This design was run with modified .lib files in place of the original ASAP7 PDK's. Gate delays, capacitances and power were changed (see the excerpt below), so these are not the results of the original ASAP7. The PDK's .lef, .gds and wire RC files are unchanged.

==> config.mk <==
export PLATFORM = asap7
export DESIGN_NAME = rsr_reg
export DESIGN_NICKNAME = d
export VERILOG_FILES = /design/src/rtl/uart_pkg.sv /design/src/rtl/rsr_sample_ctr.sv /design/src/rtl/rsr_reg.sv
export SDC_FILE = /design/constraint.sdc
export NUM_CORES = 1
export LEC_CHECK = 0
export ABC_AREA = 1
export BC_NLDM_LIB_FILES = /design/modified/asap7sc7p5t_AO_RVT_FF_nldm_211120.lib /design/modified/asap7sc7p5t_INVBUF_RVT_FF_nldm_220122.lib /design/modified/asap7sc7p5t_OA_RVT_FF_nldm_211120.lib /design/modified/asap7sc7p5t_SIMPLE_RVT_FF_nldm_211120.lib /design/modified/asap7sc7p5t_SEQ_RVT_FF_nldm_220123.lib
export BUFFER_PORTS_ARGS = -buffer_cell BUFx2_ASAP7_75t_R
export CAP_MARGIN = 5
export CORE_MARGIN = 0.5
export CORE_UTILIZATION = 31
export CORNER = BC
export DETAILED_ROUTE_END_ITERATION = 6
export PLACE_DENSITY = 0.59
export REMOVE_ABC_BUFFERS = 1
export SLEW_MARGIN = 20
export SYNTH_ARGS = -nofsm -noshare
export SYNTH_HDL_FRONTEND = slang
export SYNTH_HIERARCHICAL = 1
export SYNTH_MINIMUM_KEEP_SIZE = 0
export SYNTH_SLANG_ARGS = --single-unit
==> constraint.sdc <==
# times in ps, capacitances in fF
create_clock -name btick_16 -period 130 [get_ports btick_16]
set_input_delay 13 -clock btick_16 [delete_from_list [all_inputs] [get_ports btick_16]]
set_output_delay 13 -clock btick_16 [all_outputs]
set_load 0.5 [all_outputs]
==> src/rtl/uart_pkg.sv <==
// Shared types and constants for the UART receive path.
package uart_pkg;

    typedef enum logic [2:0] {
        IDLE,
        START,
        DATA,
        PARITY,
        STOP
    } rx_state_e;

    localparam logic [1:0] TLEN_5 = 2'b00;
    localparam logic [1:0] TLEN_6 = 2'b01;
    localparam logic [1:0] TLEN_7 = 2'b10;
    localparam logic [1:0] TLEN_8 = 2'b11;

    localparam int unsigned OS16 = 16;
    localparam int unsigned OS12 = 12;

    // Index of the final data bit for a given length code (5..8 bits).
    function automatic logic [2:0] last_bit_idx(input logic [1:0] tlen);
        return {1'b0, tlen} + 3'd4;
    endfunction

    // Parity bit the transmitter must have sent; even parity makes the total count of ones even.
    function automatic logic exp_parity(input logic [7:0] data, input logic odd);
        return odd ? ~(^data) : (^data);
    endfunction

endpackage

==> src/rtl/rsr_sample_ctr.sv <==
// RX input synchronizer, falling-edge detector and oversample tick counter.
module rsr_sample_ctr
    import uart_pkg::*;
(
    input  logic clk,
    input  logic rst_n,
    input  logic rx_in,
    input  logic clr,
    input  logic os12,
    output logic rx_sync,
    output logic rx_fall,
    output logic mid_start,
    output logic mid_bit
);

    localparam logic [3:0] HALF16 = 4'(OS16 / 2 - 1);
    localparam logic [3:0] HALF12 = 4'(OS12 / 2 - 1);
    localparam logic [3:0] LAST16 = 4'(OS16 - 1);
    localparam logic [3:0] LAST12 = 4'(OS12 - 1);

    logic       rx_meta;
    logic       rx_prev;
    logic [3:0] cnt;
    logic [3:0] half_tick;
    logic [3:0] last_tick;

    // Synchronizer resets to the idle level so reset release never looks like a start edge.
    always_ff @(posedge clk or negedge rst_n) begin
        if (!rst_n) begin
            rx_meta <= 1'b1;
            rx_sync <= 1'b1;
            rx_prev <= 1'b1;
        end else begin
            rx_meta <= rx_in;
            rx_sync <= rx_meta;
            rx_prev <= rx_sync;
        end
    end

    always_comb begin
        half_tick = os12 ? HALF12 : HALF16;
        last_tick = os12 ? LAST12 : LAST16;
    end

    always_ff @(posedge clk or negedge rst_n) begin
        if (!rst_n) begin
            cnt <= '0;
        end else if (clr || cnt == last_tick) begin
            cnt <= '0;
        end else begin
            cnt <= cnt + 4'd1;
        end
    end

    assign rx_fall   = rx_prev & ~rx_sync;
    assign mid_start = (cnt == half_tick);
    assign mid_bit   = (cnt == last_tick);

endmodule

==> src/rtl/rsr_reg.sv <==
// UART receive shift register: start detect, mid-bit data sampling, parity/stop check, FIFO write strobe.
module rsr_reg
    import uart_pkg::*;
(
    input  logic       btick_16,
    input  logic       rst_n,
    input  logic       btick,
    input  logic [1:0] tlen,
    input  logic       fifo_nfull,
    input  logic       parity_en,
    input  logic       parity_type,
    input  logic       sample_type,
    input  logic       rx_in,
    output logic       wr_en,
    output logic       frame_err,
    output logic [7:0] rdata,
    output logic       parity_err
);

    rx_state_e  state;
    logic [1:0] tlen_q;
    logic       par_en_q;
    logic       par_odd_q;
    logic       os12_q;
    logic [2:0] bit_idx;
    logic [7:0] data_q;
    logic       par_bit_q;

    logic       rx_sync;
    logic       rx_fall;
    logic       mid_start;
    logic       mid_bit;
    logic       clr;
    logic       unused_btick;

    assign unused_btick = btick;

    // Counter restarts at start detect and again once the start bit is confirmed.
    always_comb begin
        clr = 1'b0;
        if (state == IDLE && rx_fall)
            clr = 1'b1;
        else if (state == START && mid_start && !rx_sync)
            clr = 1'b1;
    end

    rsr_sample_ctr u_sample_ctr (
        .clk       (btick_16),
        .rst_n     (rst_n),
        .rx_in     (rx_in),
        .clr       (clr),
        .os12      (os12_q),
        .rx_sync   (rx_sync),
        .rx_fall   (rx_fall),
        .mid_start (mid_start),
        .mid_bit   (mid_bit)
    );

    always_ff @(posedge btick_16 or negedge rst_n) begin
        if (!rst_n) begin
            state      <= IDLE;
            tlen_q     <= TLEN_5;
            par_en_q   <= 1'b0;
            par_odd_q  <= 1'b0;
            os12_q     <= 1'b0;
            bit_idx    <= '0;
            data_q     <= '0;
            par_bit_q  <= 1'b0;
            rdata      <= '0;
            wr_en      <= 1'b0;
            frame_err  <= 1'b0;
            parity_err <= 1'b0;
        end else begin
            wr_en <= 1'b0;
            case (state)
                IDLE: begin
                    if (rx_fall) begin
                        tlen_q    <= tlen;
                        par_en_q  <= parity_en;
                        par_odd_q <= parity_type;
                        os12_q    <= sample_type;
                        bit_idx   <= '0;
                        data_q    <= '0;
                        par_bit_q <= 1'b0;
                        state     <= START;
                    end
                end
                START: begin
                    if (mid_start)
                        state <= rx_sync ? IDLE : DATA;
                end
                DATA: begin
                    if (mid_bit) begin
                        data_q[bit_idx] <= rx_sync;
                        if (bit_idx == last_bit_idx(tlen_q))
                            state <= par_en_q ? PARITY : STOP;
                        else
                            bit_idx <= bit_idx + 3'd1;
                    end
                end
                PARITY: begin
                    if (mid_bit) begin
                        par_bit_q <= rx_sync;
                        state     <= STOP;
                    end
                end
                STOP: begin
                    if (mid_bit) begin
                        rdata      <= data_q;
                        frame_err  <= ~rx_sync;
                        parity_err <= par_en_q & (par_bit_q != exp_parity(data_q, par_odd_q));
                        wr_en      <= fifo_nfull;
                        state      <= IDLE;
                    end
                end
                default: state <= IDLE;
            endcase
        end
    end

endmodule

==> asap7_excerpts/config.mk <==
# Excerpt of asap7/config.mk
# A value set with ?= is a default, which the design's own settings replace.
export DONT_USE_CELLS          = *x1p*_ASAP7* *xp*_ASAP7*
export DONT_USE_CELLS          += SDF* ICG*
export MIN_ROUTING_LAYER       ?= M2
export MIN_CLK_ROUTING_LAYER   ?= M4
export MAX_ROUTING_LAYER       ?= M7
==> asap7_excerpts/tech.lef <==
# Excerpt of asap7/lef/asap7_tech_1x_201209.lef
LAYER M2
  TYPE ROUTING ;
  DIRECTION HORIZONTAL ;
  WIDTH 0.018 ;
  PITCH 0.045 0.036 ;
END M2
LAYER M3
  TYPE ROUTING ;
  DIRECTION VERTICAL ;
  PITCH 0.036 ;
  WIDTH 0.018 ;
END M3
LAYER M4
  TYPE ROUTING ;
  DIRECTION HORIZONTAL ;
  PITCH 0.048 ;
  WIDTH 0.024 ;
END M4
LAYER M5
  TYPE ROUTING ;
  DIRECTION VERTICAL ;
  PITCH 0.048 ;
  WIDTH 0.024 ;
END M5
LAYER M6
  TYPE ROUTING ;
  DIRECTION HORIZONTAL ;
  PITCH 0.064 ;
  WIDTH 0.032 ;
END M6
LAYER M7
  TYPE ROUTING ;
  DIRECTION VERTICAL ;
  PITCH 0.064 ;
  WIDTH 0.032 ;
  TYPE ROUTING ;
  DIRECTION VERTICAL ;
END M7
# Excerpt of asap7/lef/asap7sc7p5t_28_R_1x_220121a.lef
SITE asap7sc7p5t
  CLASS CORE ;
  SIZE 0.054 BY 0.270 ;
END asap7sc7p5t
==> asap7_excerpts/setRC.tcl <==
# Excerpt of asap7/setRC.tcl
# Resistance in kohm and capacitance in fF, per um of wire. Final timing uses extracted values instead.
set_layer_rc -layer M2 -resistance 4.62311E-02 -capacitance 1.84542E-01
set_layer_rc -layer M3 -resistance 3.63251E-02 -capacitance 1.53955E-01
set_layer_rc -layer M4 -resistance 2.03083E-02 -capacitance 1.89434E-01
set_layer_rc -layer M5 -resistance 1.93005E-02 -capacitance 1.71593E-01
set_layer_rc -layer M6 -resistance 1.18619E-02 -capacitance 1.76146E-01
set_layer_rc -layer M7 -resistance 1.25311E-02 -capacitance 1.47030E-01
set_wire_rc -signal -resistance 3.23151E-02 -capacitance 1.73323E-01
set_wire_rc -clock -resistance 5.13971E-02 -capacitance 1.44549E-01
==> asap7_excerpts/modified/cells.lib <==
/* Modified .lib (not the original ASAP7 values) */
/* An excerpt, not the whole library; the values are the modified ones that the flow read. Cells:
   for some kinds of gate, the type with the most total area after synthesis of run 1. It also
   covers part of the worst setup path after layout of run 1. Delay tables are given for some arcs
   of that path, cut to the rows and columns near its slews and loads. Further tables are examples,
   with their first few index points only. Units and nominal conditions, the same in each file, are
   given once. Other cells, attributes and tables are omitted. */
/* /design/modified/asap7sc7p5t_AO_RVT_FF_nldm_211120.lib (modified) */
library (asap7sc7p5t_AO_RVT_FF_nldm_211120) {
  delay_model : table_lookup;
  capacitive_load_unit (1,ff);
  leakage_power_unit : "1pW";
  time_unit : "1ps";
  voltage_unit : "1V";
  nom_voltage : 0.77;
  lu_table_template (delay_template_7x7_x1) {
    variable_1 : input_net_transition;
    variable_2 : total_output_net_capacitance;
  }
  cell (AO21x1_ASAP7_75t_R) {
    area : 0.08748;
    pin (Y) {
      direction : output;
      function : "(A1 * A2) + (B)";
      timing () {
        related_pin : "A1";
        timing_sense : positive_unate;
        timing_type : combinational;
        cell_rise (delay_template_7x7_x1) {
          index_1 ("5, 10, 20");
          index_2 ("0.72, 1.44, 2.88");
          values ( \
            "7.62941, 9.03687, 11.5579", \
            "8.17265, 9.58241, 12.1", \
            "9.07209, 10.5076, 13.0521" \
          );
        }
      }
    }
    pin (A1) {
      direction : input;
      capacitance : 0.551807;
    }
    pin (A2) {
      direction : input;
      capacitance : 0.564414;
    }
    pin (B) {
      direction : input;
      capacitance : 0.564672;
    }
  }
  cell (AOI21x1_ASAP7_75t_R) {
    area : 0.11664;
    leakage_power () {
      value : 58.1707;
    }
    pin (Y) {
      direction : output;
      function : "(!A1 * !B) + (!A2 * !B)";
    }
    pin (A1) {
      direction : input;
      capacitance : 1.10341;
    }
    pin (A2) {
      direction : input;
      capacitance : 0.969895;
    }
    pin (B) {
      direction : input;
      capacitance : 1.10504;
    }
  }
}
/* /design/modified/asap7sc7p5t_INVBUF_RVT_FF_nldm_220122.lib (modified) */
library (asap7sc7p5t_INVBUF_RVT_FF_nldm_211120) {
  lu_table_template (delay_template_7x7_x1) {
    variable_1 : input_net_transition;
    variable_2 : total_output_net_capacitance;
  }
  cell (BUFx3_ASAP7_75t_R) {
    area : 0.08748;
    leakage_power () {
      value : 180.042;
    }
    pin (Y) {
      direction : output;
      function : "A";
      timing () {
        related_pin : "A";
        timing_sense : positive_unate;
        timing_type : combinational;
        cell_rise (delay_template_7x7_x1) {
          index_1 ("5, 10, 20");
          index_2 ("1.44, 2.88");
          values ( \
            "8.00338, 9.15678", \
            "9.05818, 10.1965", \
            "10.9196, 12.0716" \
          );
        }
      }
    }
    pin (A) {
      direction : input;
      capacitance : 0.54094;
    }
  }
  cell (INVx1_ASAP7_75t_R) {
    area : 0.04374;
    leakage_power () {
      value : 23.1575;
    }
    pin (Y) {
      direction : output;
      function : "!A";
    }
    pin (A) {
      direction : input;
      capacitance : 0.519624;
    }
  }
  cell (INVx2_ASAP7_75t_R) {
    area : 0.05832;
    pin (Y) {
      direction : output;
      function : "!A";
      timing () {
        related_pin : "A";
        timing_sense : negative_unate;
        timing_type : combinational;
        cell_fall (delay_template_7x7_x1) {
          index_1 ("5, 10");
          index_2 ("1.44, 2.88, 5.76");
          values ( \
            "4.42952, 6.14238, 9.49321", \
            "5.53301, 7.62326, 11.045" \
          );
        }
      }
    }
    pin (A) {
      direction : input;
      capacitance : 1.00354;
    }
  }
}
/* /design/modified/asap7sc7p5t_OA_RVT_FF_nldm_211120.lib (modified) */
library (asap7sc7p5t_OA_RVT_FF_nldm_211120) {
  lu_table_template (delay_template_7x7_x1) {
    variable_1 : input_net_transition;
    variable_2 : total_output_net_capacitance;
  }
  cell (OAI22x1_ASAP7_75t_R) {
    area : 0.1458;
    leakage_power () {
      value : 172.912;
    }
    pin (Y) {
      direction : output;
      function : "(!A1 * !A2) + (!B1 * !B2)";
      timing () {
        related_pin : "A1";
        timing_sense : negative_unate;
        timing_type : combinational;
        cell_rise (delay_template_7x7_x1) {
          index_1 ("5, 10");
          index_2 ("0.72, 1.44, 2.88");
          values ( \
            "5.63516, 7.14091, 10.0445", \
            "6.46735, 7.96868, 10.9078" \
          );
        }
      }
    }
    pin (A1) {
      direction : input;
      capacitance : 0.910206;
    }
    pin (A2) {
      direction : input;
      capacitance : 1.01474;
    }
    pin (B1) {
      direction : input;
      capacitance : 0.839336;
    }
    pin (B2) {
      direction : input;
      capacitance : 0.949438;
    }
  }
}
/* /design/modified/asap7sc7p5t_SIMPLE_RVT_FF_nldm_211120.lib (modified) */
library (asap7sc7p5t_SIMPLE_RVT_FF_nldm_250407) {
  lu_table_template (delay_template_7x7) {
    variable_1 : input_net_transition;
    variable_2 : total_output_net_capacitance;
  }
  power_lut_template (power_template_7x7) {
    variable_1 : input_transition_time;
    variable_2 : total_output_net_capacitance;
  }
  cell (AND3x1_ASAP7_75t_R) {
    area : 0.08748;
    cell_leakage_power : 49.6514;
    leakage_power () {
      value : 49.6514;
    }
    pin (Y) {
      direction : output;
      function : "(A * B * C)";
      timing () {
        related_pin : "B";
        timing_sense : positive_unate;
        timing_type : combinational;
        cell_rise (delay_template_7x7) {
          index_1 ("5, 10, 20");
          index_2 ("1.44, 2.88");
          values ( \
            "10.076, 12.3895", \
            "10.5641, 12.8798", \
            "11.5392, 13.8596" \
          );
        }
      }
    }
    pin (A) {
      direction : input;
      capacitance : 0.529191;
    }
    pin (B) {
      direction : input;
      capacitance : 0.496082;
    }
    pin (C) {
      direction : input;
      capacitance : 0.522788;
    }
  }
  cell (NAND2x1_ASAP7_75t_R) {
    area : 0.08748;
    cell_leakage_power : 55.4973;
    leakage_power () {
      value : 55.4973;
    }
    pin (Y) {
      direction : output;
      function : "(!A) + (!B)";
      timing () {
        related_pin : "B";
        timing_sense : negative_unate;
        timing_type : combinational;
        cell_rise (delay_template_7x7) {
          index_1 ("5, 10");
          index_2 ("0.72, 1.44, 2.88");
          values ( \
            "4.48532, 5.9847, 8.83958", \
            "5.61879, 7.1398, 10.0009" \
          );
        }
      }
      internal_power () {
        related_pin : "B";
        rise_power (power_template_7x7) {
          index_1 ("5, 10, 20");
          index_2 ("0.72, 1.44, 2.88");
          values ( \
            "0.217553, 0.237856, 0.256433", \
            "0.198421, 0.216036, 0.236525", \
            "0.191658, 0.202196, 0.216333" \
          );
        }
      }
    }
    pin (A) {
      direction : input;
      capacitance : 1.03582;
    }
    pin (B) {
      direction : input;
      capacitance : 1.03733;
    }
  }
  cell (NOR2x1_ASAP7_75t_R) {
    area : 0.08748;
    cell_leakage_power : 61.9284;
    leakage_power () {
      value : 61.9284;
    }
    pin (Y) {
      direction : output;
      function : "(!A * !B)";
      timing () {
        related_pin : "A";
        timing_sense : negative_unate;
        timing_type : combinational;
        cell_rise (delay_template_7x7) {
          index_1 ("5, 10, 20");
          index_2 ("0.72, 1.44, 2.88");
          values ( \
            "4.66781, 5.96741, 8.50925", \
            "5.50625, 6.84733, 9.40188", \
            "6.58643, 8.18536, 11.0239" \
          );
        }
      }
      internal_power () {
        related_pin : "B";
        rise_power (power_template_7x7) {
          index_1 ("5, 10, 20");
          index_2 ("0.72, 1.44");
          values ( \
            "0.86251, 0.882443", \
            "0.840348, 0.856879", \
            "0.836432, 0.84482" \
          );
        }
      }
    }
    pin (A) {
      direction : input;
      capacitance : 0.980496;
    }
    pin (B) {
      direction : input;
      capacitance : 0.993771;
    }
  }
  cell (TIEHIx1_ASAP7_75t_R) {
    area : 0.04374;
    cell_leakage_power : 1.02917;
    leakage_power () {
      value : 1.02917;
    }
    pin (H) {
      direction : output;
      function : "1";
    }
  }
  cell (XNOR2x2_ASAP7_75t_R) {
    area : 0.16038;
    cell_leakage_power : 137.385;
    leakage_power () {
      value : 137.385;
    }
    pin (Y) {
      direction : output;
      function : "(A * B) + (!A * !B)";
      timing () {
        related_pin : "B";
        timing_sense : non_unate;
        timing_type : combinational;
        cell_rise (delay_template_7x7) {
          index_1 ("5, 10, 20");
          index_2 ("1.44, 2.88");
          values ( \
            "19.4692, 21.6514", \
            "20.8781, 23.0535", \
            "23.407, 25.5811" \
          );
        }
      }
    }
    pin (A) {
      direction : input;
      capacitance : 0.952371;
    }
    pin (B) {
      direction : input;
      capacitance : 0.892619;
    }
  }
}
/* /design/modified/asap7sc7p5t_SEQ_RVT_FF_nldm_220123.lib (modified) */
library (asap7sc7p5t_SEQ_RVT_FF_nldm_220123) {
  lu_table_template (delay_template_7x7) {
    variable_1 : input_net_transition;
    variable_2 : total_output_net_capacitance;
  }
  power_lut_template (passive_power_template_7x1) {
    variable_1 : input_transition_time;
  }
  cell (DFFASRHQNx1_ASAP7_75t_R) {
    area : 0.37908;
    leakage_power () {
      value : 223.085;
    }
    pin (QN) {
      direction : output;
      function : "IQN";
      timing () {
        related_pin : "CLK";
        timing_sense : non_unate;
        timing_type : rising_edge;
        cell_fall (delay_template_7x7) {
          index_1 ("10, 20");
          index_2 ("0.72, 1.44, 2.88");
          values ( \
            "35.0102, 38.6197, 44.4309", \
            "37.5883, 41.192, 47.0112" \
          );
        }
      }
    }
    pin (CLK) {
      direction : input;
      capacitance : 0.52831;
      internal_power () {
        when : "(!D * !RESETN * !SETN * !QN)";
        rise_power (passive_power_template_7x1) {
          index_1 ("5, 10, 20");
          values ( \
            "0.30774, 0.303287, 0.298974" \
          );
        }
      }
    }
    pin (D) {
      direction : input;
      capacitance : 0.6546;
    }
    pin (RESETN) {
      direction : input;
      capacitance : 0.843054;
    }
    pin (SETN) {
      direction : input;
      capacitance : 1.22268;
    }
    ff (IQN,IQNN) {
      clear : "!SETN";
      clocked_on : "CLK";
      next_state : "!D";
      preset : "!RESETN";
    }
  }
}
Results with the modified .lib:
; ---- After elaboration in Yosys (flattened, before gate mapping)
; Index checks and enable logic that the tools add are counted.
[word_totals]
reg_bits = 38
elab_cells = 86
input_bits = 10
[op_classes]
n_lt_le_gt_ge = 2
n_addsub = 3
bitwise = 4
mux = 30
reduce_logical = 16
eq_ne = 15
[op_table]
columns = op, count
row1 = 3-bit 2-to-1 mux, 11
row2 = 8-bit 2-to-1 mux, 2
row3 = 8-bit one-hot mux with 2 select lines, 1
row4 = 3-bit one-hot mux with 5 select lines, 1
row5 = "2-bit inequality test, second input constant", 7
row6 = 8-bit bitwise mux, 1
row7 = 4-bit equality test, 2
row8 = 1-bit 2-to-1 mux, 8
row9 = 8-bit parity, 1
row10 = "3-bit by 2-bit equality test with 1-bit output, second input constant", 2
row11 = 3-bit one-hot mux with 2 select lines, 1
row12 = 3-bit AND reduction, 2
row13 = 6-bit AND reduction, 1
row14 = "4-bit by 1-bit adder with 4-bit output, second input constant", 1
row15 = 1-bit logical AND, 4
row16 = "3-bit by 4-bit less-than comparator with 1-bit output, second input constant", 1
row17 = 2-bit 2-to-1 mux, 2
row18 = 4-bit 2-to-1 mux, 1
row19 = 2-bit AND reduction, 2
row20 = 4-bit AND reduction, 1
row21 = 2-bit nonzero test, 2
row22 = "2-bit by 3-bit adder with 3-bit output, second input constant", 1
row23 = "3-bit by 1-bit adder with 3-bit output, second input constant", 1
row24 = 1-bit demux with 3-bit select, 1
row25 = other kinds (11), 13

; ---- Logic depth before layout (Yosys ltp)
; Gate-level depths: netlist of run 1.
[depth]
depth_word = 8
depth_mapped = 10

; ---- Modules after synthesis
; Netlist of run 1, hierarchy kept.
[modules_own_cells]
columns = mod, instances, cells_per_inst, area_each_um2
row1 = rsr_reg, 1, 196, 26.958
row2 = rsr_sample_ctr, 1, 36, 5.176

; ---- Least setup slack after synthesis of run 1
; Ideal clock, no wire load.
[synth_timing]
path_type = register to register
startpoint = register u_sample_ctr.cnt[0]
endpoint = register bit_idx[0]
path_buffers = 0
path_slack_ps = -23.3
path_stages_with_launch = 10
arrival_time_ps = 140.0
path_cell_list = DFFASRHQNx1 NOR2x2 NAND2x1 NOR2x1 INVx1 AOI22x1 NAND2x2 NOR2x2 NOR2x1 AO21x2
[synth_via]
elab_chain_len = 3
[synth_lines]
columns = element, line_no
row1 = "start, declared", rsr_sample_ctr.sv:23  ; logic [3:0] cnt;
row2 = "start signal, assigned", rsr_sample_ctr.sv:51  ; cnt <= cnt + 4'd1;
row3 = 4-bit equality test, rsr_sample_ctr.sv:57  ; assign mid_bit = (cnt == last_tick);
row4 = net mid_bit, rsr_reg.sv:32  ; logic mid_bit;
row5 = 2-bit inequality test (no line), -
row6 = 4-bit AND reduction (no line), -
row7 = "end signal, assigned", rsr_reg.sv:98  ; bit_idx <= bit_idx + 3'd1;
row8 = "end, declared", rsr_reg.sv:25  ; logic [2:0] bit_idx;
; The timed path passes the listed nets, and every way through them passes these cells.
; A chain may end at the register's enable or synchronous reset.

; ---- Worst setup path after layout of run 1
[layout_timing]
startpoint = register os12_q
endpoint = register state[2]
[layout_via]
elab_chain_len = 4
[layout_lines]
columns = element, line_no
row1 = "start, declared", rsr_reg.sv:24  ; logic os12_q;
row2 = "start signal, assigned", rsr_reg.sv:81  ; os12_q <= sample_type;
row3 = 2-bit 2-to-1 mux, rsr_sample_ctr.sv:41  ; half_tick = os12 ? HALF12 : HALF16;
row4 = 4-bit equality test, rsr_sample_ctr.sv:56  ; assign mid_start = (cnt == half_tick);
row5 = net mid_start, rsr_reg.sv:31  ; logic mid_start;
row6 = 2-bit inequality test (no line), -
row7 = 6-bit AND reduction (no line), -
row8 = "end signal, assigned", rsr_reg.sv:90  ; state <= rx_sync ? IDLE : DATA;
row9 = "end signal, assigned", rsr_reg.sv:96  ; state <= par_en_q ? PARITY : STOP;
row10 = "end, declared", rsr_reg.sv:20  ; rx_state_e state;
; The timed path passes the listed nets, and every way through them passes these cells.

; ---- Cells and area after synthesis of run 1, for the excerpt's cell types
[synth_cells_by_type]
columns = cell_type, count, total_area_um2
row1 = DFFASRHQNx1, 38, 14.405
row2 = NOR2x1, 31, 2.712
row3 = NAND2x1, 22, 1.925
row4 = AOI21x1, 14, 1.633
row5 = AND3x1, 18, 1.575
row6 = AO21x1, 16, 1.400
row7 = INVx1, 31, 1.356
row8 = OAI22x1, 8, 1.166
row9 = XNOR2x2, 3, 0.481
row10 = BUFx3, 4, 0.350
row11 = TIEHIx1, 2, 0.087
row12 = INVx2, 1, 0.058
row13 = other types (15), 44, 4.986
row14 = total, 232, 32.134

; ---- Worst setup path after layout of run 1, arc by arc
; Extracted parasitics: loads include the wires, and delays are computed at the effective capacitance, not at the whole load.
[layout_path_start]
path_type = register to register
launch_clock_arrival_ps = 25.2
[layout_arcs]
columns = cell_type, pins, edges, wire_delay_in_ps, in_slew_ps, load_fF, arc_delay_ps, t_out_ps
row1 = DFFASRHQNx1, CLK->QN, rise->fall, 0.0, 17.8, 1.13, 39.0, 64.2
row2 = INVx2, A->Y, fall->rise, 0.1, 15.6, 2.72, 9.5, 73.9
row3 = BUFx3, A->Y, rise->rise, 0.3, 12.0, 1.00, 9.1, 83.2
row4 = XNOR2x2, B->Y, rise->rise, 0.1, 3.8, 0.56, 17.8, 101.1
row5 = AND3x1, A->Y, rise->rise, 0.0, 6.0, 1.67, 10.2, 111.3
row6 = INVx2, A->Y, rise->fall, 0.1, 7.6, 1.08, 4.5, 115.9
row7 = NAND2x1, B->Y, fall->rise, 0.0, 4.7, 0.54, 4.0, 120.0
row8 = AND3x1, B->Y, rise->rise, 0.0, 6.0, 1.51, 10.3, 130.3
row9 = AND2x4, B->Y, rise->rise, 0.1, 7.3, 4.48, 8.2, 138.6
row10 = AO21x1, A1->Y, rise->rise, 0.3, 5.8, 1.02, 8.3, 147.2
[layout_path_end]
arrival_time_ps = 147.3
required_time_ps = 143.5
path_slack_ps = -3.8

Results with the modified .lib:
==> flow_metrics.env, run 1 <==
export IMPL_synth_area_um2=32.1
export IMPL_die_h_um=11.2
export IMPL_endpoint_kind="flip-flop"
export IMPL_tightest_slew_ps=81.9
export IMPL_dieWidth_um=11.2
export IMPL_p_leak_nw=25.3
export IMPL_skew_ps=3.08
export IMPL_ys_seq_area_frac=0.448
export IMPL_worstPathMaxFanout=4
export IMPL_whs_ps=-0.402
export IMPL_grt_pass1_vias=2074
export IMPL_vias_per_cell=5.38
export IMPL_vdd_drop_max_mv=10.5
export IMPL_rsz0062_at_grt="yes"
export IMPL_grt_ovfl_total=0
export IMPL_h_tree_depth=2
export IMPL_die_area_um2=125
export IMPL_clock_tree_buffer_depth=2
export IMPL_critPathBufInv=3
export IMPL_dr_pass1_iters=2
export IMPL_maxCapViolations=0
export IMPL_crit_family="flip-flops"
export IMPL_post_dp_hpwl_um=389
export IMPL_ys_ff_latch=38
export IMPL_pin_count=21
export IMPL_arrival_ps=147
export IMPL_fmax_mhz=7470
export IMPL_syn_inst=232
export IMPL_yosysWarnings=33
export IMPL_drive_gt1_frac=0.351
export IMPL_fp_coreArea_um2=101
export IMPL_slowest_stage="DFFASRHQNx1"
export IMPL_grt_pass1_wl_um=866
export IMPL_first_iter_violations=18
export IMPL_grtUsageTotal=0.0536
export IMPL_crit_type="reg2reg"
export IMPL_drt_total_wl_um=534
export IMPL_postRouteAntennaNets=0
export IMPL_cpPeakStageDelay_ps=39
export IMPL_status="finished with violations"
export IMPL_hold_path_class="in2async"
export IMPL_hold_viol=1
export IMPL_setup_viol=10
export IMPL_routed_via_count=2204
export IMPL_nNetsFinal=347
export IMPL_syn_to_final_growth_pct=31.0
export IMPL_cts_sinks=38
export IMPL_final_cell_mix="DFFASRHQNx1, TIEHIx1, BUFx2"
export IMPL_slew_limit_headroom=0.744
export IMPL_drcViolationCount=0
export IMPL_placement_rows=37
export IMPL_cts_root_buffer="BUFx2"
export IMPL_report_final_slew_viol_count=0
export IMPL_syn_area_per_cell_um2=0.139
export IMPL_start_util=0.319
export IMPL_cts_made_buffers=5
export IMPL_start_kind="flip-flop"
export IMPL_synth_cell_type_count=27
export IMPL_path_cells="INVx2, BUFx3, XNOR2x2, AND3x1, INVx2, NAND2x1, AND3x1, AND2x4, AO21x1"
export IMPL_gp_congestion=0.508
export IMPL_clk_latency_ps=25
export IMPL_cp_data_required_time_ps=143
export IMPL_post_drt_wl_per_cell_um=1.30
export IMPL_period_needed_ps=134
export IMPL_period_share=1.03
export IMPL_grt_max_degree=29
export IMPL_power_density_mw_per_mm2=45800
export IMPL_clk_pin_slew_ps=18
export IMPL_total_power_mw=1.93
export IMPL_fin_ws_ps=-3.81
export IMPL_cts_tree="done"
export IMPL_diodes=0
export IMPL_violations="negative hold slack, negative setup slack"
export IMPL_portBuffers=19
-- cell usage after synthesis (all sizes together) --
library cell	instances	area, µm²
AND2	16	1.52
AND3	18	1.57
AO21	17	1.50
AO31	1	0.233
AOI21	14	1.63
AOI22	1	0.146
BUF	8	0.758
DFFASRHQN	38	14.4
INV	32	1.41
NAND2	23	2.07
NAND3	1	0.160
NOR2	33	3.00
OA21	6	0.612
OA211	2	0.233
OAI21	7	0.816
OAI22	8	1.17
TIEHI	2	0.0875
XNOR2	3	0.481
XOR2	2	0.321
-- cell families after synthesis --
kind of cell           count (synthesis)  share of synthesized area
AND/OR/NAND/NOR                       91                      0.259
other                                  2                    0.00272
flip-flops                            38                      0.448
buffers and inverters                 40                     0.0676
AO/OA/AOI/OAI                         56                      0.197
XOR/XNOR                               5                     0.0250
-- sequential cells by signal, summed over array words and instances (netlist names), 2 cells and up --
| name | count |
|---|---|
| tlen_q | 2 |
| u_sample_ctr/cnt | 4 |
| state | 3 |
| rdata | 8 |
| bit_idx | 3 |
| data_q | 8 |
-- worst paths after layout --
check                                     start                    to  slack, ps  cells after the start
setup / recovery                         os12_q              state[2]         -4                      9
hold / removal                            rst_n             tlen_q[0]       -0.4                      2
setup reg to reg                         os12_q              state[2]         -4                      9
hold reg to reg            u_sample_ctr/rx_meta  u_sample_ctr/rx_sync         28                      1
max in group asynchronous                 rst_n             data_q[7]         92                      3
min in group btick_16                   tlen[0]             tlen_q[0]          2                      4
-- per-layer routing --
layer | global-route usage | wire length, µm | up-vias
M7 | 0 | 0 | -
M6 | 0 | 0 | 0
M5 | 0.0155 | 10 | 0
M4 | 0.0117 | 27 | 12
M3 | 0.113 | 276 | 71
M2 | 0.120 | 219 | 1210
M1 | - | - | 911
-- power by group --
part           internal [mW]  switching (mW)
combinational          0.621           0.553
sequential             0.454          0.0751
clock                 0.0878           0.135
total                   1.16           0.763
-- metrics by stage --
step / area [µm²] / std cells / TNS, ps / utilization / worst slack [ps]
after floorplan: 33.0 / 260 / -205 / - / -23.6
after global placement: 39.1 / 382 / -19.8 / 0.388 / -4.10
after detailed placement: 39.1 / 382 / -44.9 / 0.388 / -5.60
after CTS: 41.2 / 403 / -20.8 / 0.409 / -3.20
after global routing: 42.1 / 410 / -108 / 0.417 / -8.85
final: 42.1 / 410 / -21.0 / 0.417 / -3.81
-- repair_timing --
action                                  4_1_cts  5_1_grt
hold buffers                                 13        0
pin swaps                                     6        5
gates resized for setup                       8        5
setup buffers                                 2        6
endpoints found under the setup margin       22       22
endpoints found under the hold margin        31        0
cloned                                        0        1
-- layout make-up --
cell class	count	area, µm²
clock buffer	6	0.598
inverter	32	1.47
sequential	38	14.4
fill	519	58.8
timing repair buffer	69	5.80
tap	74	2.16
tie	38	1.66
multi-input combinational	153	16.0
Power figures use the tool's default switching activity.
==> inputs of run 2 (changes only) <==
--- a/config.mk
+++ b/config.mk
@@ -5,11 +5,9 @@
 export SDC_FILE = /design/constraint.sdc
 export NUM_CORES = 1
 export LEC_CHECK = 0
-export ABC_AREA = 1
 export BC_NLDM_LIB_FILES = /design/modified/asap7sc7p5t_AO_RVT_FF_nldm_211120.lib /design/modified/asap7sc7p5t_INVBUF_RVT_FF_nldm_220122.lib /design/modified/asap7sc7p5t_OA_RVT_FF_nldm_211120.lib /design/modified/asap7sc7p5t_SIMPLE_RVT_FF_nldm_211120.lib /design/modified/asap7sc7p5t_SEQ_RVT_FF_nldm_220123.lib
 export BUFFER_PORTS_ARGS = -buffer_cell BUFx2_ASAP7_75t_R
 export CAP_MARGIN = 5
-export CORE_MARGIN = 0.5
 export CORE_UTILIZATION = 31
 export CORNER = BC
 export DETAILED_ROUTE_END_ITERATION = 6
Results with the modified .lib:
==> flow_metrics.env, run 2 <==
export IMPL_grt_pass1_vias=2054
export IMPL_clk_latency_ps=27
export IMPL_endpoint_kind="flip-flop"
export IMPL_maxCapViolations=0
export IMPL_dr_pass1_iters=4
export IMPL_highest_layer="M5"
export IMPL_routed_via_count=2152
export IMPL_fmax_mhz=6350
export IMPL_postRouteAntennaNets=0
export IMPL_hold_viol=0
export IMPL_pin_count=21
export IMPL_tightest_slew_ps=73.6
export IMPL_syn_inst=207
export IMPL_period_needed_ps=157
export IMPL_drt_total_wl_um=542
export IMPL_dieWidth_um=12.0
export IMPL_ys_seq_area_frac=0.469
export IMPL_grt_ovfl_total=0
export IMPL_cts_tree="done"
export IMPL_grt_max_degree=30
export IMPL_rsz0062_at_grt="yes"
export IMPL_cts_sinks=38
export IMPL_cpMostUsedCell="INVx2"
export IMPL_fill_cells=505
export IMPL_violations="negative setup slack"
export IMPL_reg_top3="data_q: 8 flops, rdata: 8 flops, u_sample_ctr/cnt: 4 flops"
export IMPL_grt_pass1_wl_um=905
export IMPL_first_iter_violations=22
export IMPL_worstPathMaxFanout=4
export IMPL_syn_to_final_growth_pct=35.0
export IMPL_clock_tree_buffer_depth=2
export IMPL_final_util=0.431
export IMPL_synthFlopType="DFFASRHQNx1"
export IMPL_synth_commonest_cells="DFFASRHQNx1, INVx1, NAND2x1"
export IMPL_post_drt_wl_per_cell_um=1.38
export IMPL_fin_ws_ps=-27.4
export IMPL_start_util=0.320
export IMPL_hold_path_class="in2async"
export IMPL_layout_commonest_cell="BUFx2"
export IMPL_synth_top_area_cell="DFFASRHQNx1"
export IMPL_synthTopCellsByArea="DFFASRHQNx1, NAND2x1, OA21x2"
export IMPL_fp_coreArea_um2=96.1
export IMPL_vdd_drop_max_mv=7.02
export IMPL_h_tree_depth=2
export IMPL_post_dp_hpwl_um=398
export IMPL_dpl_cell_count=363
export IMPL_path_cells="INVx2, XOR2x1, OR4x1, INVx2, INVx2, AND4x1, AO221x1, OR2x2, OAI21x1"
export IMPL_gp_congestion=0.545
export IMPL_multi_input_area_um2=14.3
export IMPL_die_h_um=12.0
export IMPL_synth_cell_type_count=35
export IMPL_start_kind="flip-flop"
export IMPL_p_leak_nw=27.5
export IMPL_slowest_stage="DFFASRHQNx1"
export IMPL_status="finished with violations"
export IMPL_clk_pin_slew_ps=20
export IMPL_nNetsFinal=331
export IMPL_whs_ps=0.340
export IMPL_yosysWarnings=33
export IMPL_arrival_ps=173
export IMPL_placed_area_um2=38.1
export IMPL_fin_cells=394
export IMPL_report_final_slew_viol_count=0
export IMPL_placement_rows=36
export IMPL_cp_data_required_time_ps=146
export IMPL_synth_top_cell_area_share=0.469
export IMPL_diodes=0
export IMPL_portBuffers=19
export IMPL_ys_ff_latch=38
export IMPL_setup_viol=28
export IMPL_die_area_um2=143
export IMPL_cts_root_buffer="BUFx2"
export IMPL_slew_limit_headroom=0.770
export IMPL_crit_type="reg2reg"
export IMPL_m4_length_um=37
export IMPL_drcViolationCount=0
export IMPL_cts_made_buffers=5
export IMPL_cpPeakStageDelay_ps=42
export IMPL_power_density_mw_per_mm2=38100
export IMPL_syn_area_per_cell_um2=0.148
export IMPL_final_cell_mix="BUFx2, BUFx3, DFFASRHQNx1, TIEHIx1, INVx1"
export IMPL_period_share=1.21
export IMPL_dr_wl_m3_um=278
export IMPL_vias_per_cell=5.46
export IMPL_drive_gt1_frac=0.435
export IMPL_synth_area_um2=30.7
export IMPL_synthArstFlopShare=1.00
export IMPL_skew_ps=3.21
export IMPL_wl_m2_um=216
export IMPL_yosysMostFrequentCell="DFFASRHQNx1"
export IMPL_final_cell_area_um2=41.4
export IMPL_final_seq_area_um2=14.4
export IMPL_grtUsageTotal=0.0500
==> run 2: cell count changes after synthesis, moves of 6 or more <==
cell	change
NOR2x1	-17
AOI21x1	-12
AND3x1	-14
INVx1	-6
OAI21x1	+6
OA21x2	+9
==> run 2: layout make-up <==
type | instances | share of cell area
clock inverter | 2 | 0.00352
tap | 72 | 0.0507
inverter | 27 | 0.0310
multi-input combinational | 132 | 0.346
sequential | 38 | 0.348
tie | 38 | 0.0401
clock buffer | 6 | 0.0194
timing repair buffer | 79 | 0.162
==> run 2: logic make-up after synthesis <==
family	count (synthesis)	share of synthesized area
simple gates	61	0.182
compound gates	57	0.201
flops	38	0.469
buf+inv	35	0.0698
xor+xnor	14	0.0755
other cells	2	0.00285
==> run 2: what timing repair did <==
item,CTS,global route
cloned,1,0
setup endpoints to repair,30,30
gates resized for setup,18,1
hold endpoints to repair,32,0
hold buffers,16,0
pin swaps,27,5
setup buffers,6,2
==> run 2: final timing paths <==
kind	startpoint	to	slack, ps	cells after the start
worst max-delay path	os12_q	state[1]	-27	9
worst min-delay path	rst_n	wr_en	0.3	2
worst max register to register	os12_q	state[1]	-27	9
worst min register to register	u_sample_ctr/rx_meta	u_sample_ctr/rx_sync	29	1
max in group asynchronous	rst_n	bit_idx[2]	89	3
min in group btick_16	fifo_nfull	wr_en	3	4
==> run 2: critical path, delay by kind of cell, from the launching register on <==
kind                      cells  cell delay (ps)
xor gates and xnor gates      1               17
and+or+nand+nor               3               46
AOI/OAI and AO/OA             2               20
DFF                           1               42
buffers and inverters         3               21
==> run 2: per-layer routing <==
metal | vias up | track usage
M7 | - | 0
M6 | 0 | 0
M5 | 0 | 0.0107
M4 | 12 | 0.0181
M3 | 82 | 0.105
M2 | 1201 | 0.110
M1 | 857 | -
==> run 2: metrics by stage <==
step	total power, mW	setup TNS [ps]	setup slack (ps)
final	1.58	-590	-27.4
after floorplan	1.02	-796	-42.1
after CTS	1.57	-569	-26.7
after detailed placement	1.24	-671	-33.5
after global routing	1.64	-674	-30.3
after global placement	1.23	-627	-31.2
==> run 2: power breakdown <==
group	leakage (nW)	internal, mW	switching, mW
clock	1.00	0.137	0.155
combinational	21.8	0.472	0.345
sequential	4.67	0.421	0.0476
total	27.5	1.03	0.548
==> inputs of run 3 (changes only) <==
--- a/config.mk
+++ b/config.mk
@@ -11,6 +11,7 @@
 export CORE_UTILIZATION = 31
 export CORNER = BC
 export DETAILED_ROUTE_END_ITERATION = 6
+export GPL_TIMING_DRIVEN = 0
 export PLACE_DENSITY = 0.59
 export REMOVE_ABC_BUFFERS = 1
 export SLEW_MARGIN = 20
Results with the modified .lib:
==> flow_metrics.env, run 3 (synthesized netlist as in run 2, its figures left out) <==
export IMPL_cts_tree="done"
export IMPL_slew_limit_headroom=0.676
export IMPL_total_power_mw=1.47
export IMPL_period_share=1.24
export IMPL_post_dp_hpwl_um=348
export IMPL_post_drt_wl_per_cell_um=1.51
export IMPL_cts_root_buffer="BUFx2"
export IMPL_h_tree_depth=2
export IMPL_power_density_mw_per_mm2=37500
export IMPL_cp_data_required_time_ps=146
export IMPL_p_leak_nw=22.6
export IMPL_drt_total_wl_um=561
export IMPL_worstPathMaxFanout=4
export IMPL_maxCapViolations=0
export IMPL_rsz0062_at_grt="yes"
export IMPL_violations="negative setup slack"
export IMPL_grt_pass1_wl_um=914
export IMPL_reg_top3="data_q: 8 flops, rdata: 8 flops, u_sample_ctr/cnt: 4 flops"
export IMPL_drcViolationCount=0
export IMPL_status="finished with violations"
export IMPL_clk_pin_slew_ps=19
export IMPL_diodes=0
export IMPL_layout_commonest_cell="BUFx2"
export IMPL_placement_rows=36
export IMPL_cts_made_buffers=5
export IMPL_vdd_drop_max_mv=9.80
export IMPL_fmax_mhz=6190
export IMPL_cpMostUsedCell="INVx2"
export IMPL_report_final_slew_viol_count=0
export IMPL_whs_ps=2.16
export IMPL_nNetsFinal=308
export IMPL_routed_via_count=2099
export IMPL_hold_viol=0
export IMPL_portBuffers=19
export IMPL_dieWidth_um=12.0
export IMPL_dr_pass1_iters=2
export IMPL_placed_area_um2=34.8
export IMPL_cpPeakStageDelay_ps=42
export IMPL_slowest_stage="DFFASRHQNx1"
export IMPL_place_ws_ps=-51.3
export IMPL_endpoint_kind="flip-flop"
export IMPL_final_cell_area_um2=39.0
export IMPL_pin_count=21
export IMPL_tightest_slew_ps=104
export IMPL_clock_tree_buffer_depth=2
export IMPL_start_util=0.320
export IMPL_dr_wl_m3_um=279
export IMPL_clk_latency_ps=26
export IMPL_gp_congestion=0.523
export IMPL_grt_ovfl_total=0
export IMPL_path_cells="INVx2, XOR2x1, OR4x1, INVx2, INVx2, AND4x1, AO221x1, BUFx3, AOI21x1, AO21x1"
export IMPL_fill_cells=491
export IMPL_cts_sinks=38
export IMPL_grt_max_degree=39
export IMPL_postRouteAntennaNets=0
export IMPL_hold_path_class="in2async"
export IMPL_die_area_um2=143
export IMPL_m4_length_um=35
export IMPL_crit_type="reg2reg"
export IMPL_fp_coreArea_um2=96.1
export IMPL_syn_to_final_growth_pct=27.1
export IMPL_wl_m2_um=237
export IMPL_drive_gt1_frac=0.388
export IMPL_grtUsageTotal=0.0500
export IMPL_final_cell_mix="BUFx2, DFFASRHQNx1, TIEHIx1"
export IMPL_period_needed_ps=162
export IMPL_first_iter_violations=40
export IMPL_die_h_um=12.0
export IMPL_start_kind="flip-flop"
export IMPL_setup_viol=28
export IMPL_final_util=0.406
export IMPL_vias_per_cell=5.66
export IMPL_grt_pass1_vias=2017
export IMPL_arrival_ps=177
export IMPL_skew_ps=2.73
export IMPL_fin_ws_ps=-31.5
run 3: cell types whose count changed in the layout (fill, tap and decap cells not counted):
cell,before,now
AND4x2,3,5
BUFx24,1,0
BUFx3,39,16
BUFx6f,5,2
INVx3,0,1
INVx5,1,0
AND2x4,3,2
AND2x2,9,10
BUFx12,0,1
AND4x1,3,4
run 3: power breakdown:
| group | switching (mW) | internal (mW) | leakage (nW) | total, mW |
|---|---|---|---|---|
| sequential | 0.0916 | 0.422 | 4.67 | 0.513 |
| clock | 0.149 | 0.0929 | 0.661 | 0.242 |
| combinational | 0.298 | 0.412 | 17.3 | 0.710 |
run 3: final cells by class:
cell class / instances / area, µm² / share of cell area
multi-input combinational: 135 / 14.6 / 0.375
sequential: 38 / 14.4 / 0.369
timing repair buffer: 53 / 4.24 / 0.109
tap: 72 / 2.10 / 0.0538
tie: 38 / 1.66 / 0.0426
inverter: 27 / 1.28 / 0.0329
clock buffer: 6 / 0.598 / 0.0153
clock inverter: 2 / 0.117 / 0.00299
run 3: metrics by stage:
| step | setup TNS (ps) | std cells |
|---|---|---|
| 3_3_place_gp | -1047 | 326 |
| 6_report | -594 | 371 |
| 4_1_cts | -625 | 364 |
| 5_1_grt | -754 | 371 |
| 3_5_place_dp | -1069 | 326 |
| 2_1_floorplan | -796 | 235 |
run 3: what timing repair did:
action	4_1_cts	5_1_grt
setup endpoints to repair	30	30
setup buffers	14	5
hold endpoints to repair	9	0
hold buffers	16	0
pin swaps	14	6
resized for setup	12	3
cloned	0	3
run 3: path summary, 6_finish.rpt:
| kind | slack, ps | cells past startpoint | start | end |
|---|---|---|---|---|
| setup / recovery | -32 | 10 | os12_q | state[2] |
| min in group btick_16 | 4 | 4 | fifo_nfull | wr_en |
| setup reg to reg | -32 | 10 | os12_q | state[2] |
| hold / removal | 2 | 2 | rst_n | rdata[1] |
| max in group asynchronous | 81 | 2 | rst_n | u_sample_ctr/rx_meta |
| hold reg to reg | 28 | 1 | u_sample_ctr/rx_meta | u_sample_ctr/rx_sync |
run 3: routing by layer:
layer | part of all wire | vias up | GRT usage
M1 | - | 818 | -
M7 | 0 | - | 0
M3 | 0.50 | 66 | 0.0985
M6 | 0 | 0 | 0
M4 | 0.062 | 15 | 0.0175
M5 | 0.016 | 0 | 0.00983
M2 | 0.42 | 1200 | 0.119
run 3: critical path: cells and delay by family, from the launching register on:
kind            cells  cell delay (ps)
simple gates        2               31
flops               1               42
buf+inv             4               32
xor+xnor            1               17
compound gates      3               29
